### src/rtl/seg_scan_pkg.sv
// Shared types and constants for the 7-segment scan scheduler.
package seg_scan_pkg;

    typedef enum logic {
        BLANK = 1'b0,
        DRIVE = 1'b1
    } scan_state_e;

    localparam logic [6:0] SEG_OFF = 7'b1111111;

    // Active-low {g,f,e,d,c,b,a} patterns; entry N is hex digit N.
    localparam logic [15:0][6:0] HEX_SEG = {
        7'b0001110,  // F
        7'b0000110,  // E
        7'b0100001,  // d
        7'b1000110,  // C
        7'b0000011,  // b
        7'b0001000,  // A
        7'b0010000,  // 9
        7'b0000000,  // 8
        7'b1111000,  // 7
        7'b0000010,  // 6
        7'b0010010,  // 5
        7'b0011001,  // 4
        7'b0110000,  // 3
        7'b0100100,  // 2
        7'b1111001,  // 1
        7'b1000000   // 0
    };

endpackage

### src/rtl/hex_to_7seg.sv
// Combinational hex nibble to active-low 7-segment decoder.
module hex_to_7seg
    import seg_scan_pkg::*;
(
    input  logic [3:0] hex,
    output logic [6:0] seg_c
);

    assign seg_c = HEX_SEG[hex];

endmodule

### src/rtl/seg_scan_scheduler.sv
// Double-buffered multiplexed scan controller for a common-anode 7-segment display.
// Optional SEG_SCAN_LEADING_ZERO_BLANK_EN blanks leading zero digits at frame commit.
module seg_scan_scheduler
    import seg_scan_pkg::*;
#(
    parameter int unsigned NUM_DIGITS   = 8,
    parameter int unsigned DWELL_CYCLES = 100000,
    parameter int unsigned BLANK_CYCLES = 1000
) (
    input  logic                    clk,
    input  logic                    reset,
    input  logic                    load_valid,
    output logic                    load_ready,
    input  logic [4*NUM_DIGITS-1:0] load_data,
    input  logic [NUM_DIGITS-1:0]   load_en,
    output logic [6:0]              seg,
    output logic [NUM_DIGITS-1:0]   an,
    output logic                    frame_start
);

    localparam int unsigned IDX_W   = (NUM_DIGITS > 1) ? $clog2(NUM_DIGITS) : 1;
    localparam int unsigned CNT_MAX = (DWELL_CYCLES > BLANK_CYCLES) ? DWELL_CYCLES : BLANK_CYCLES;
    localparam int unsigned CNT_W   = $clog2(CNT_MAX + 1);
    localparam int unsigned DATA_W  = 4 * NUM_DIGITS;

    localparam logic [NUM_DIGITS-1:0] AN_OFF     = '1;
    localparam logic [IDX_W-1:0]      IDX_LAST   = IDX_W'(NUM_DIGITS - 1);
    localparam logic [CNT_W-1:0]      BLANK_LAST = CNT_W'(BLANK_CYCLES - 1);
    localparam logic [CNT_W-1:0]      DWELL_LAST = CNT_W'(DWELL_CYCLES - 1);

    scan_state_e             state;
    logic [IDX_W-1:0]        idx;
    logic [CNT_W-1:0]        cnt;
    logic [DATA_W-1:0]       shadow_data;
    logic [NUM_DIGITS-1:0]   shadow_en;
    logic [DATA_W-1:0]       active_data;
    logic [NUM_DIGITS-1:0]   active_en;

    logic [3:0]              cur_nib_c;
    logic [6:0]              drive_seg_c;
    logic [NUM_DIGITS-1:0]   drive_an_c;
    logic [NUM_DIGITS-1:0]   commit_en_c;

    // Nibble and anode pattern for the digit about to be driven.
    always_comb begin
        cur_nib_c  = 4'h0;
        drive_an_c = AN_OFF;
        for (int i = 0; i < int'(NUM_DIGITS); i++) begin
            if (IDX_W'(i) == idx) begin
                cur_nib_c     = active_data[i*4 +: 4];
                drive_an_c[i] = ~active_en[i];
            end
        end
    end

    hex_to_7seg u_dec (
        .hex   (cur_nib_c),
        .seg_c (drive_seg_c)
    );

`ifdef SEG_SCAN_LEADING_ZERO_BLANK_EN
    logic lz_scan_c;

    // Walk down from the top, darkening enabled zeros until the first nonzero digit.
    always_comb begin
        commit_en_c = shadow_en;
        lz_scan_c   = 1'b1;
        for (int i = int'(NUM_DIGITS) - 1; i > 0; i--) begin
            if (lz_scan_c && shadow_en[i]) begin
                if (shadow_data[i*4 +: 4] == 4'h0) begin
                    commit_en_c[i] = 1'b0;
                end else begin
                    lz_scan_c = 1'b0;
                end
            end
        end
    end
`else
    always_comb begin
        commit_en_c = shadow_en;
    end
`endif

    // Scan FSM, double buffer and registered pin drivers.
    always_ff @(posedge clk) begin
        if (reset) begin
            state       <= BLANK;
            idx         <= '0;
            cnt         <= '0;
            shadow_data <= '0;
            shadow_en   <= '0;
            active_data <= '0;
            active_en   <= '0;
            load_ready  <= 1'b1;
            seg         <= SEG_OFF;
            an          <= AN_OFF;
            frame_start <= 1'b0;
        end else begin
            frame_start <= 1'b0;

            if (load_valid && load_ready) begin
                shadow_data <= load_data;
                shadow_en   <= load_en;
                load_ready  <= 1'b0;
            end

            case (state)
                BLANK: begin
                    if (cnt == BLANK_LAST) begin
                        state <= DRIVE;
                        cnt   <= '0;
                        seg   <= drive_seg_c;
                        an    <= drive_an_c;
                    end else begin
                        cnt <= cnt + CNT_W'(1);
                    end
                end
                DRIVE: begin
                    if (cnt == DWELL_LAST) begin
                        state <= BLANK;
                        cnt   <= '0;
                        seg   <= SEG_OFF;
                        an    <= AN_OFF;
                        if (idx == IDX_LAST) begin
                            idx         <= '0;
                            frame_start <= 1'b1;
                            // Frame boundary: ready is low here, so no transfer races the commit.
                            if (!load_ready) begin
                                active_data <= shadow_data;
                                active_en   <= commit_en_c;
                                load_ready  <= 1'b1;
                            end
                        end else begin
                            idx <= idx + IDX_W'(1);
                        end
                    end else begin
                        cnt <= cnt + CNT_W'(1);
                    end
                end
                default: begin
                    state <= BLANK;
                    cnt   <= '0;
                end
            endcase
        end
    end

endmodule

### config.mk
export PLATFORM = asap7
export DESIGN_NAME = seg_scan_scheduler
export DESIGN_NICKNAME = d
export VERILOG_FILES = /design/src/rtl/seg_scan_pkg.sv /design/src/rtl/hex_to_7seg.sv /design/src/rtl/seg_scan_scheduler.sv
export SDC_FILE = /design/constraint.sdc
export NUM_CORES = 1
export LEC_CHECK = 0
export ABC_AREA = 0
export BUFFER_PORTS_ARGS = -buffer_cell BUFx2_ASAP7_75t_R
export CAP_MARGIN = 25
export CORE_MARGIN = 1.2
export CORE_UTILIZATION = 55
export CORNER = BC
export CTS_CLUSTER_SIZE = 25
export DETAILED_ROUTE_END_ITERATION = 10
export HOLD_SLACK_MARGIN = 15.0
export PLACE_DENSITY = 0.78
export SLEW_MARGIN = 20
export SYNTH_ARGS = -nofsm -noshare
export SYNTH_HDL_FRONTEND = slang
export SYNTH_SLANG_ARGS = --single-unit
### constraint.sdc
# times in ps, capacitances in fF
create_clock -name clk -period 725 [get_ports clk]
set_clock_uncertainty 15 [all_clocks]
set_input_delay 145 -clock clk [delete_from_list [all_inputs] [get_ports clk]]
set_output_delay 145 -clock clk [all_outputs]
set_load 10 [all_outputs]
**After elaboration in Yosys (flattened, before gate mapping)**

Memories as Yosys holds them, arrays and structs flattened.
Cells that the tools add are included.
Widths: inputs -> output; s select.

- Bits in registers: 118
- Bits in latches: 0
- Memory bits (writable): 0
- ROM bits: 112
- Input port bits: 43
- Output and inout bits: 17
- Word-level logic and storage cells: 80
- Memories: 1

Memories:

| memory | depth | width | rd ports | clocked after Yosys merged registers in | wr ports | RTL line | RTL |
|---|---|---|---|---|---|---|---|
| (name not given) | 16 | 7 | 1 | 0 | 0 | hex_to_7seg.sv:9 | `assign seg_c = HEX_SEG[hex];` |

- $add $sub $neg: 2
- $mul: 0
- Divide/modulo/power cells: 0
- Order comparisons: 1
- Equal/unequal tests: 12
- Shifts and indexed selects: 0
- Multiplexer cells: 36
- Bitwise gates (word level): 11
- Reductions and logical operators: 6

Operator list:

| operator | number |
|---|---|
| $mux 17 | 2 |
| $pmux 17 s2 | 1 |
| $mux 4 | 8 |
| $mux 7 | 3 |
| $add 17x1->17 const B | 1 |
| $eq 17x10->1 const B | 1 |
| $eq 17x17->1 const B | 1 |
| $mux 1 | 16 |
| $mux 8 | 2 |
| $pmux 8 s2 | 1 |
| $pmux 7 s2 | 1 |
| $eq 3x3->1 const A | 4 |
| $not 1->1 | 11 |
| $eq 2x3->1 const A | 2 |
| $lt 4x5->1 const B | 1 |
| $reduce_and 2->1 | 2 |
| $reduce_and 4->1 | 1 |
| $add 3x1->3 const B | 1 |
| $eq 1x3->1 const A | 1 |
| $eq 3x3->1 const B | 1 |
| $logic_not 3->1 | 1 |
| $mux 3 | 1 |
| $reduce_or 3->1 | 1 |
| $ne 2x1->1 const B | 1 |
| other kinds (3) | 3 |

**Longest topological paths before layout**

Gate-level depths: netlist of the first run.

- Depth in word-level cells: 13
- Gate-level depth with buffers: 8
- Gate-level depth less buffers: 7

**Modules after synthesis**

From an unflattened synthesis of the first run, not the netlist that was laid out.

- Cell total of the unflattened synthesis: 564
- Area, all modules: 76.239 um2

By module, submodules not included:

| module | times used | cells an instance | area each (um2) |
|---|---|---|---|
| seg_scan_scheduler | 1 | 529 | 72.667 |
| hex_to_7seg | 1 | 35 | 3.572 |

**Least setup slack after synthesis of the first run**

OpenSTA, ideal clock, no wires.

- Kind: reg-to-reg
- Start point: register cnt[0]
- End point: register cnt[16]
- Setup time: 14.9 ps
- Data arrival time: 265.4 ps
- Required time: 695.1 ps
- Setup slack: 429.7 ps
- Stages on the path, launching flop included: 8
- Period minus slack after synthesis: 295.3 ps
- Path through: DFFHQNx1 OR5x2 OR3x2 OR4x2 OR5x1 OR3x2 XOR2x2 AND2x4

- Word-level cells in the longest chain between the ends: 3
- Elaborated cells on any way between the ends: 6
- Classes of those cells: add/sub (1); eq/ne (2); mux (3)

RTL lines:

| what | RTL line | RTL |
|---|---|---|
| from (decl) | seg_scan_scheduler.sv:33 | `logic [CNT_W-1:0] cnt;` |
| from (signal assigned) | seg_scan_scheduler.sv:115 | `cnt <= cnt + CNT_W'(1);` |
| from (signal assigned) | seg_scan_scheduler.sv:137 | `cnt <= cnt + CNT_W'(1);` |
| $add 17x1->17, or another cell as far along | seg_scan_scheduler.sv:115, seg_scan_scheduler.sv:137 |  |
| $mux 17 (on tied branches) | seg_scan_scheduler.sv:119, seg_scan_scheduler.sv:109 |  |
| $pmux 17 s2 * | seg_scan_scheduler.sv:107 | `case (state)` |

Every way passes the cells marked *; elsewhere a longest branch is shown, timed or not.
A chain may end at the register's enable or synchronous reset.

**Worst setup path in the final report of the first run**

- Start point: register load_ready
- End point: output port load_ready

RTL lines:

| what | RTL line | RTL |
|---|---|---|
| from (decl) | seg_scan_scheduler.sv:13 | `output logic load_ready,` |
| from (signal assigned) | seg_scan_scheduler.sv:94 | `load_ready <= 1'b1;` |
| from (signal assigned) | seg_scan_scheduler.sv:104 | `load_ready <= 1'b0;` |
| from (signal assigned) | seg_scan_scheduler.sv:131 | `load_ready <= 1'b1;` |

No word-level cell between the ends.

==> results.sh, run 1 <==
export IMPL_syn_area_sq_um=75.0
export IMPL_cts_path_max_buffers=2
export IMPL_yosysWarnings=1
export IMPL_most_common_layout_cells="DFFHQNx1, NAND2x1, OA211x2, INVx1, BUFx2"
export IMPL_wl_m2_microns=498
export IMPL_numPortBuffers=59
export IMPL_status="finished clean"
export IMPL_multi_input_area_sq_um=34.9
export IMPL_clk_latency_ps=62
export IMPL_remaining_drc_errors=0
export IMPL_place_congestion=0.554
export IMPL_fin_area_sq_um=84.8
export IMPL_rsz0062_at_grt="no"
export IMPL_max_slew_worst_pin_slew_ps=220
export IMPL_synthFlopType="DFFHQNx1"
export IMPL_area_delta_synth_final_pct=13.0
export IMPL_via_per_inst=7.13
export IMPL_start_kind="flop"
export IMPL_post_route_util_pct=64.4
export IMPL_ys_async_sr_fraction_pct=0
export IMPL_die_h_microns=14.1
export IMPL_holdBufCountCts=0
export IMPL_final_nets=654
export IMPL_relSlewSlack_pct=31.2
export IMPL_grt_pass1_wl_mm=2.12
export IMPL_boundaryPins=60
export IMPL_synth_seq_cells=118
export IMPL_power_density_mw_per_mm2=6720
export IMPL_cts_made_buffers=17
export IMPL_h_tree_depth=4
export IMPL_r2r_setup_slack_ps=379
export IMPL_firstDrtPassIters=4
export IMPL_dpl_cell_area_sq_um=79.8
export IMPL_hold_viol=0
export IMPL_setup_tns_ps=0
export IMPL_drt_initial_drc_count=145
export IMPL_core_area_sq_um=132
export IMPL_ys_top_cells_by_area="DFFHQNx1, OA211x2, NAND2x1"
export IMPL_diodes=0
export IMPL_finalCriticalPeriod_ps=348
export IMPL_crit_path_max_fanout=16
export IMPL_cp_arrival_ps=188
export IMPL_synth_largest_area_cell="DFFHQNx1"
export IMPL_dp_slack_ps=377
export IMPL_dieArea_sq_um=198
export IMPL_synth_top_area_share_pct=45.9
export IMPL_initial_core_util_pct=57.0
export IMPL_die_width_microns=14.1
export IMPL_wl_mm=1.26
export IMPL_finalCritPeriodShare_pct=48.0
export IMPL_wire_per_inst_microns=1.78
export IMPL_overflow=0
export IMPL_seqCellArea_sq_um=34.4
export IMPL_avgSynthCellArea_sq_um=0.132
export IMPL_crit_required_ps=565
export IMPL_drv_cap=0
export IMPL_drive_gt1_share_pct=38.5
export IMPL_grt_max_degree=92
export IMPL_layout_commonest_cell="DFFHQNx1"
export IMPL_cts_sinks=118
export IMPL_setup_violations_final=0
export IMPL_yosysSeqAreaShare_pct=45.9
export IMPL_cellLeakagePower_uw=0.0568
export IMPL_fill_cells=678
export IMPL_first_global_vias=4785
export IMPL_cts_tree="done"
export IMPL_clkSlewWorstSetupHoldPaths_ps=10
export IMPL_hpwl_microns=869
export IMPL_m3_length_microns=607
export IMPL_postCtsSetupRepairBufs=0
export IMPL_worst_ir_drop_vdd_v=0.00236
export IMPL_root_buffer="BUFx4"
export IMPL_fmax_mhz=2870
export IMPL_drv_slew=0
export IMPL_cts_resized=0
export IMPL_vias=5029
export IMPL_synth_cells=567
export IMPL_wl_m4_microns=106
export IMPL_syn_num_nets=610
export IMPL_setup_ws_ps=377
export IMPL_synth_cell_types=36
export IMPL_rows=42
export IMPL_track_usage_pct=8.23
export IMPL_end_kind="output port"
export IMPL_path_class="flop to output port"
export IMPL_hold_path_class="flop to flop"
export IMPL_ant_nets=0
## synthesized netlist by cell type (2+ instances only)
| cell type | count |
|---|---|
| AO21x1 | 28 |
| NAND3x1 | 2 |
| AO32x1 | 4 |
| NOR2x1 | 7 |
| OR5x1 | 4 |
| INVx1 | 70 |
| AND2x2 | 20 |
| AND3x1 | 23 |
| DFFHQNx1 | 118 |
| OA211x2 | 85 |
| OA21x2 | 6 |
| AOI22x1 | 2 |
| OR3x1 | 16 |
| AOI211x1 | 2 |
| NAND2x1 | 91 |
| OR3x4 | 2 |
| OR4x1 | 7 |
| OR3x2 | 2 |
| OA222x2 | 2 |
| BUFx2 | 35 |
| OA33x2 | 8 |
| OR2x2 | 12 |
| AND4x1 | 2 |
| XOR2x2 | 3 |
| OAI21x1 | 4 |
| AOI21x1 | 2 |
## worst max-delay path, stage by stage (launching register included)
cell	delay, ps
DFFHQNx1	42
INVx1	43
BUFx2	39
## cell families (layout without fill, tap and decap cells)
kind of cell	count (synthesis)	after routing	share of synthesized area, %
xor+xnor	4	4	0.855
buf+inv	107	161	7.75
fa+ha+maj	1	1	0.175
simple gates	194	194	23.6
flops	118	118	45.9
compound gates	143	143	21.7
## worst paths after layout
check / endpoint / from / cells after the start
max: load_ready / load_ready / 2
min reg2reg: seg[1] / seg[1] / 1
max reg2reg: seg[5] / idx[1] / 7
min: seg[1] / seg[1] / 1
## registers in the layout, summed over array words and instances, names as in the netlist
signal and count:
active_data 32, active_en 8, an 8, cnt 17, commit_en_c 8, frame_start 1
idx 3, load_ready 1, seg 7, shadow_data 32, state 1
## area by class of cell
cell class                 instances  area share [%]
timing repair buffer              62            5.93
tap                               84            2.89
multi-input combinational        342            41.2
clock inverter                     1          0.0860
inverter                          70            3.61
sequential                       118            40.6
clock buffer                      28            5.74
## metrics by stage
step                      power [uW]  hold WS [ps]  instances
after floorplan                  293          19.3        567
after global placement           300          20.5        674
after detailed placement         300          20.6        676
after CTS                        572          21.0        705
after global routing             583          22.1        705
final                            570          21.6        705
## metal layers
layer  vias up  share of wire, %  global-route usage (%)
M2        2691                40                    18.0
M3         230                48                    15.5
M6           2                 0                       0
M7           -                 0                       0
M4          57               8.4                    3.91
M1        2045                 -                       -
M5           4               3.5                    3.12
## where the power goes
part,internal [uW],switching (uW)
combinational,18.0,15.9
sequential,255,4.79
clock,180,95.5
Note: power is estimated with default switching activity, not from simulation.
==> inputs of run 2 (changes only) <==
Clock period 725 ps to 340 ps, I/O delays scaled along.
==> results.sh, run 2 (synthesized netlist as in run 1, its figures left out) <==
export IMPL_place_congestion=0.559
export IMPL_min_delay_path_depth=1
export IMPL_overflow=0
export IMPL_drt_initial_drc_count=166
export IMPL_path_class="flop to flop"
export IMPL_critPathLaunch="cnt[0]"
export IMPL_grt_max_degree=92
export IMPL_cp_arrival_ps=341
export IMPL_dieArea_sq_um=198
export IMPL_ant_nets=0
export IMPL_hold_viol=0
export IMPL_final_nets=703
export IMPL_cts_tree="done"
export IMPL_worst_ir_drop_vdd_v=0.00539
export IMPL_wire_per_inst_microns=1.73
export IMPL_rows=42
export IMPL_clkSlewWorstSetupHoldPaths_ps=11
export IMPL_post_route_util_pct=68.0
export IMPL_cts_made_buffers=17
export IMPL_vias=5236
export IMPL_end_kind="flop"
export IMPL_wl_mm=1.31
export IMPL_min_to="seg[1]"
export IMPL_clk_latency_ps=61
export IMPL_drv_cap=0
export IMPL_track_usage_pct=8.43
export IMPL_max_slew_worst_pin_slew_ps=158
export IMPL_finalCriticalPeriod_ps=303
export IMPL_firstDrtPassIters=4
export IMPL_numPortBuffers=59
export IMPL_setup_tns_ps=0
export IMPL_die_h_microns=14.1
export IMPL_status="finished clean"
export IMPL_initial_core_util_pct=57.0
export IMPL_grt_pass1_wl_mm=2.18
export IMPL_diodes=0
export IMPL_power_density_mw_per_mm2=15100
export IMPL_hpwl_microns=893
export IMPL_cellLeakagePower_uw=0.0599
export IMPL_hp_start="seg[1]"
export IMPL_drive_gt1_share_pct=43.2
export IMPL_most_common_layout_cells="DFFHQNx1, BUFx2, NAND2x1, OA211x2, INVx1"
export IMPL_core_area_sq_um=132
export IMPL_via_per_inst=6.92
export IMPL_fmax_mhz=3300
export IMPL_r2r_cells=7
export IMPL_relSlewSlack_pct=50.6
export IMPL_r2r_end="cnt[16]"
export IMPL_layout_commonest_cell="DFFHQNx1"
export IMPL_cts_sinks=118
export IMPL_crit_required_ps=377
export IMPL_crit_path_max_fanout=7
export IMPL_rsz0062_at_grt="no"
export IMPL_cts_path_max_buffers=2
export IMPL_h_tree_depth=4
export IMPL_remaining_drc_errors=0
export IMPL_die_width_microns=14.1
export IMPL_area_delta_synth_final_pct=19.2
export IMPL_start_kind="flop"
export IMPL_boundaryPins=60
export IMPL_setup_violations_final=0
export IMPL_drv_slew=0
export IMPL_first_global_vias=4980
export IMPL_r2r_setup_slack_ps=37
export IMPL_reg_top3="active_data x32, shadow_data x32, cnt x17"
export IMPL_root_buffer="BUFx4"
export IMPL_finalCritPeriodShare_pct=89.2
export IMPL_hold_path_class="flop to flop"
export IMPL_rr_startpoint="cnt[0]"
-- run 2: cell types whose count changed in the layout (fill, tap and decap cells not counted) --
cell / delta
BUFx2: +38
BUFx3: +7
BUFx24: +3
BUFx6f: +3
INVx3: +3
BUFx16f: -2
BUFx4f: -2
INVx5: +2
-- run 2: worst max-delay path by stage --
| stage | cells past startpoint | endpoint | slack, ps |
|---|---|---|---|
| after floorplan | 7 | cnt[16] | 45 |
| after global placement | 7 | cnt[16] | 40 |
| after detailed placement | 7 | cnt[16] | 35 |
| after CTS | 7 | cnt[16] | 39 |
| after global routing | 7 | cnt[16] | 33 |
| final | 7 | cnt[16] | 37 |
-- run 2: what timing repair did --
item,in CTS,in global routing
setup buffers,0,0
hold buffers,41,0
hold endpoints to repair,41,0
resized for setup,0,0
-- run 2: layout make-up --
cell class / count / area [sq um]
clock buffers: 26 / 5.73
clock inverters: 6 / 0.496
fillers: 650 / 42.2
inverters: 70 / 3.06
multi-input cells: 342 / 34.9
flip-flops and latches: 118 / 34.4
well taps: 84 / 2.45
repair buffers: 111 / 8.43
-- run 2: where the power goes --
group | leakage [uW] | internal [uW] | switching (uW) | total, uW
logic | 0.0354 | 45.3 | 36.9 | 82.3
clock network | 0.00588 | 484 | 232 | 716
registers | 0.0187 | 543 | 10.2 | 553
-- run 2: per-stage QoR --
step	setup slack, ps	hold WS (ps)	instances	power, uW	cell area, sq um
after CTS	38.9	20.2	757	1360	89.5
after global routing	33.2	20.0	757	1380	89.5
final	36.7	21.3	757	1350	89.5
after floorplan	44.7	19.3	567	625	75.0
after detailed placement	35.5	21.0	684	640	80.2
after global placement	39.8	20.6	684	639	80.2
-- run 2: worst max-delay path, stage by stage (launching register included) --
cell and delay, ps:
DFFHQNx1 48, OR5x2 47, OR3x2 32, OR4x2 39
OR5x1 43, OR3x2 29, XOR2x2 25, AND2x4 13
-- run 2: routing by layer --
metal	vias to the layer above	wire, microns	GRT usage, %	share of wire, %
M5	2	57	3.62	4.4
M2	2743	506	18.3	39
M6	2	0	0	0
M4	56	125	3.39	9.5
M1	2146	-	-	-
M3	287	618	16.2	47
M7	-	0	0	0
==> inputs of run 3 (changes only) <==
Settings changed: CELL_PAD_IN_SITES_DETAIL_PLACEMENT from default to 0, CELL_PAD_IN_SITES_GLOBAL_PLACEMENT from default to 1, CORE_UTILIZATION 55 to 47, PLACE_DENSITY 0.78 to 0.82.
==> results.sh, run 3 (synthesized netlist as in run 1, its figures left out) <==
export IMPL_setup_violations_final=0
export IMPL_dieArea_sq_um=226
export IMPL_cp_arrival_ps=340
export IMPL_hold_path_class="flop to flop"
export IMPL_cts_tree="done"
export IMPL_root_buffer="BUFx4"
export IMPL_rows=46
export IMPL_via_per_inst=6.82
export IMPL_rsz0062_at_grt="no"
export IMPL_cellLeakagePower_uw=0.0598
export IMPL_core_area_sq_um=156
export IMPL_fin_cells=763
export IMPL_finalCritPeriodShare_pct=89.0
export IMPL_grt_pass1_wl_mm=2.15
export IMPL_path_class="flop to flop"
export IMPL_drive_gt1_share_pct=43.1
export IMPL_status="finished clean"
export IMPL_relSlewSlack_pct=56.3
export IMPL_die_h_microns=15.0
export IMPL_drt_initial_drc_count=199
export IMPL_diodes=0
export IMPL_die_width_microns=15.0
export IMPL_start_kind="flop"
export IMPL_end_kind="flop"
export IMPL_setup_tns_ps=0
export IMPL_dp_cells=692
export IMPL_layout_commonest_cell="DFFHQNx1"
export IMPL_area_delta_synth_final_pct=19.2
export IMPL_h_tree_depth=4
export IMPL_boundaryPins=60
export IMPL_min_delay_path_depth=1
export IMPL_cts_made_buffers=17
export IMPL_worst_ir_drop_vdd_v=0.00451
export IMPL_setup_ws_ps=37.3
export IMPL_first_global_vias=4842
export IMPL_max_slew_worst_pin_slew_ps=140
export IMPL_drv_slew=0
export IMPL_wire_per_inst_microns=1.73
export IMPL_post_route_util_pct=57.2
export IMPL_power_density_mw_per_mm2=14800
export IMPL_wl_mm=1.32
export IMPL_cts_path_max_buffers=2
export IMPL_hold_viol=0
export IMPL_grt_max_degree=92
export IMPL_crit_path_max_fanout=7
export IMPL_remaining_drc_errors=0
export IMPL_vias=5205
export IMPL_r2r_cells=7
export IMPL_fmax_mhz=3300
export IMPL_crit_required_ps=377
export IMPL_dp_slack_ps=34.4
export IMPL_drv_cap=0
export IMPL_firstDrtPassIters=4
export IMPL_initial_core_util_pct=48.0
export IMPL_hpwl_microns=921
export IMPL_overflow=0
export IMPL_ant_nets=0
export IMPL_cts_resized=0
export IMPL_fill_cells=791
export IMPL_most_common_layout_cells="DFFHQNx1, BUFx2, NAND2x1, OA211x2, INVx1"
export IMPL_reg_top3="active_data x32, shadow_data x32, cnt x17"
export IMPL_clk_latency_ps=62
export IMPL_cts_sinks=118
export IMPL_numPortBuffers=59
export IMPL_place_congestion=0.576
export IMPL_finalCriticalPeriod_ps=303
export IMPL_final_nets=703
export IMPL_track_usage_pct=7.24
export IMPL_p_total_uw=1330
export IMPL_clkSlewWorstSetupHoldPaths_ps=10
## run 3: where the power goes
group,leakage [uW],switching (uW),internal [uW]
combinational,0.0355,37.0,45.5
sequential,0.0187,10.1,544
clock,0.00563,216,476
total,0.0598,263,1060
## run 3: worst max-delay path, cell delays in order, from the launching register on
cell and delay [ps]:
DFFHQNx1 48, OR5x2 48, OR3x2 33, OR4x2 39
OR5x1 43, OR3x2 29, XOR2x2 26, AND2x4 13
## run 3: what timing repair did
item | 4_1_cts | 5_1_grt
hold buffers | 40 | 1
setup endpoints to repair | 0 | 0
setup buffers | 0 | 0
hold endpoints to repair | 40 | 1
## run 3: stage by stage
| stage | hold WS (ps) | area [sq um] |
|---|---|---|
| 2_1_floorplan | 19.3 | 75.0 |
| 3_3_place_gp | 20.5 | 80.5 |
| 3_5_place_dp | 20.5 | 80.5 |
| 4_1_cts | 15.1 | 89.4 |
| 5_1_grt | 19.9 | 89.5 |
| 6_report | 20.8 | 89.5 |
## run 3: worst paths after layout
check,start,end,slack [ps]
max,cnt[0],cnt[16],37
min,seg[1],seg[1],21
max reg2reg,cnt[0],cnt[16],37
min reg2reg,seg[1],seg[1],21
## run 3: layout make-up
class / count / area [sq um] / area share, %
timing repair buffer: 111 / 8.49 / 9.49
clock inverter: 3 / 0.219 / 0.244
multi-input combinational: 342 / 34.9 / 39.0
inverter: 70 / 3.06 / 3.42
sequential: 118 / 34.4 / 38.5
clock buffer: 27 / 5.72 / 6.39
tap: 92 / 2.68 / 3.00
## run 3: per-layer routing
layer | routed length, microns | up-vias | GRT usage, %
M1 | - | 2144 | -
M6 | 0 | 0 | 0
M3 | 627 | 223 | 13.7
M2 | 556 | 2790 | 16.3
M4 | 95 | 48 | 2.83
M7 | 0 | - | 0
M5 | 44 | 0 | 2.69
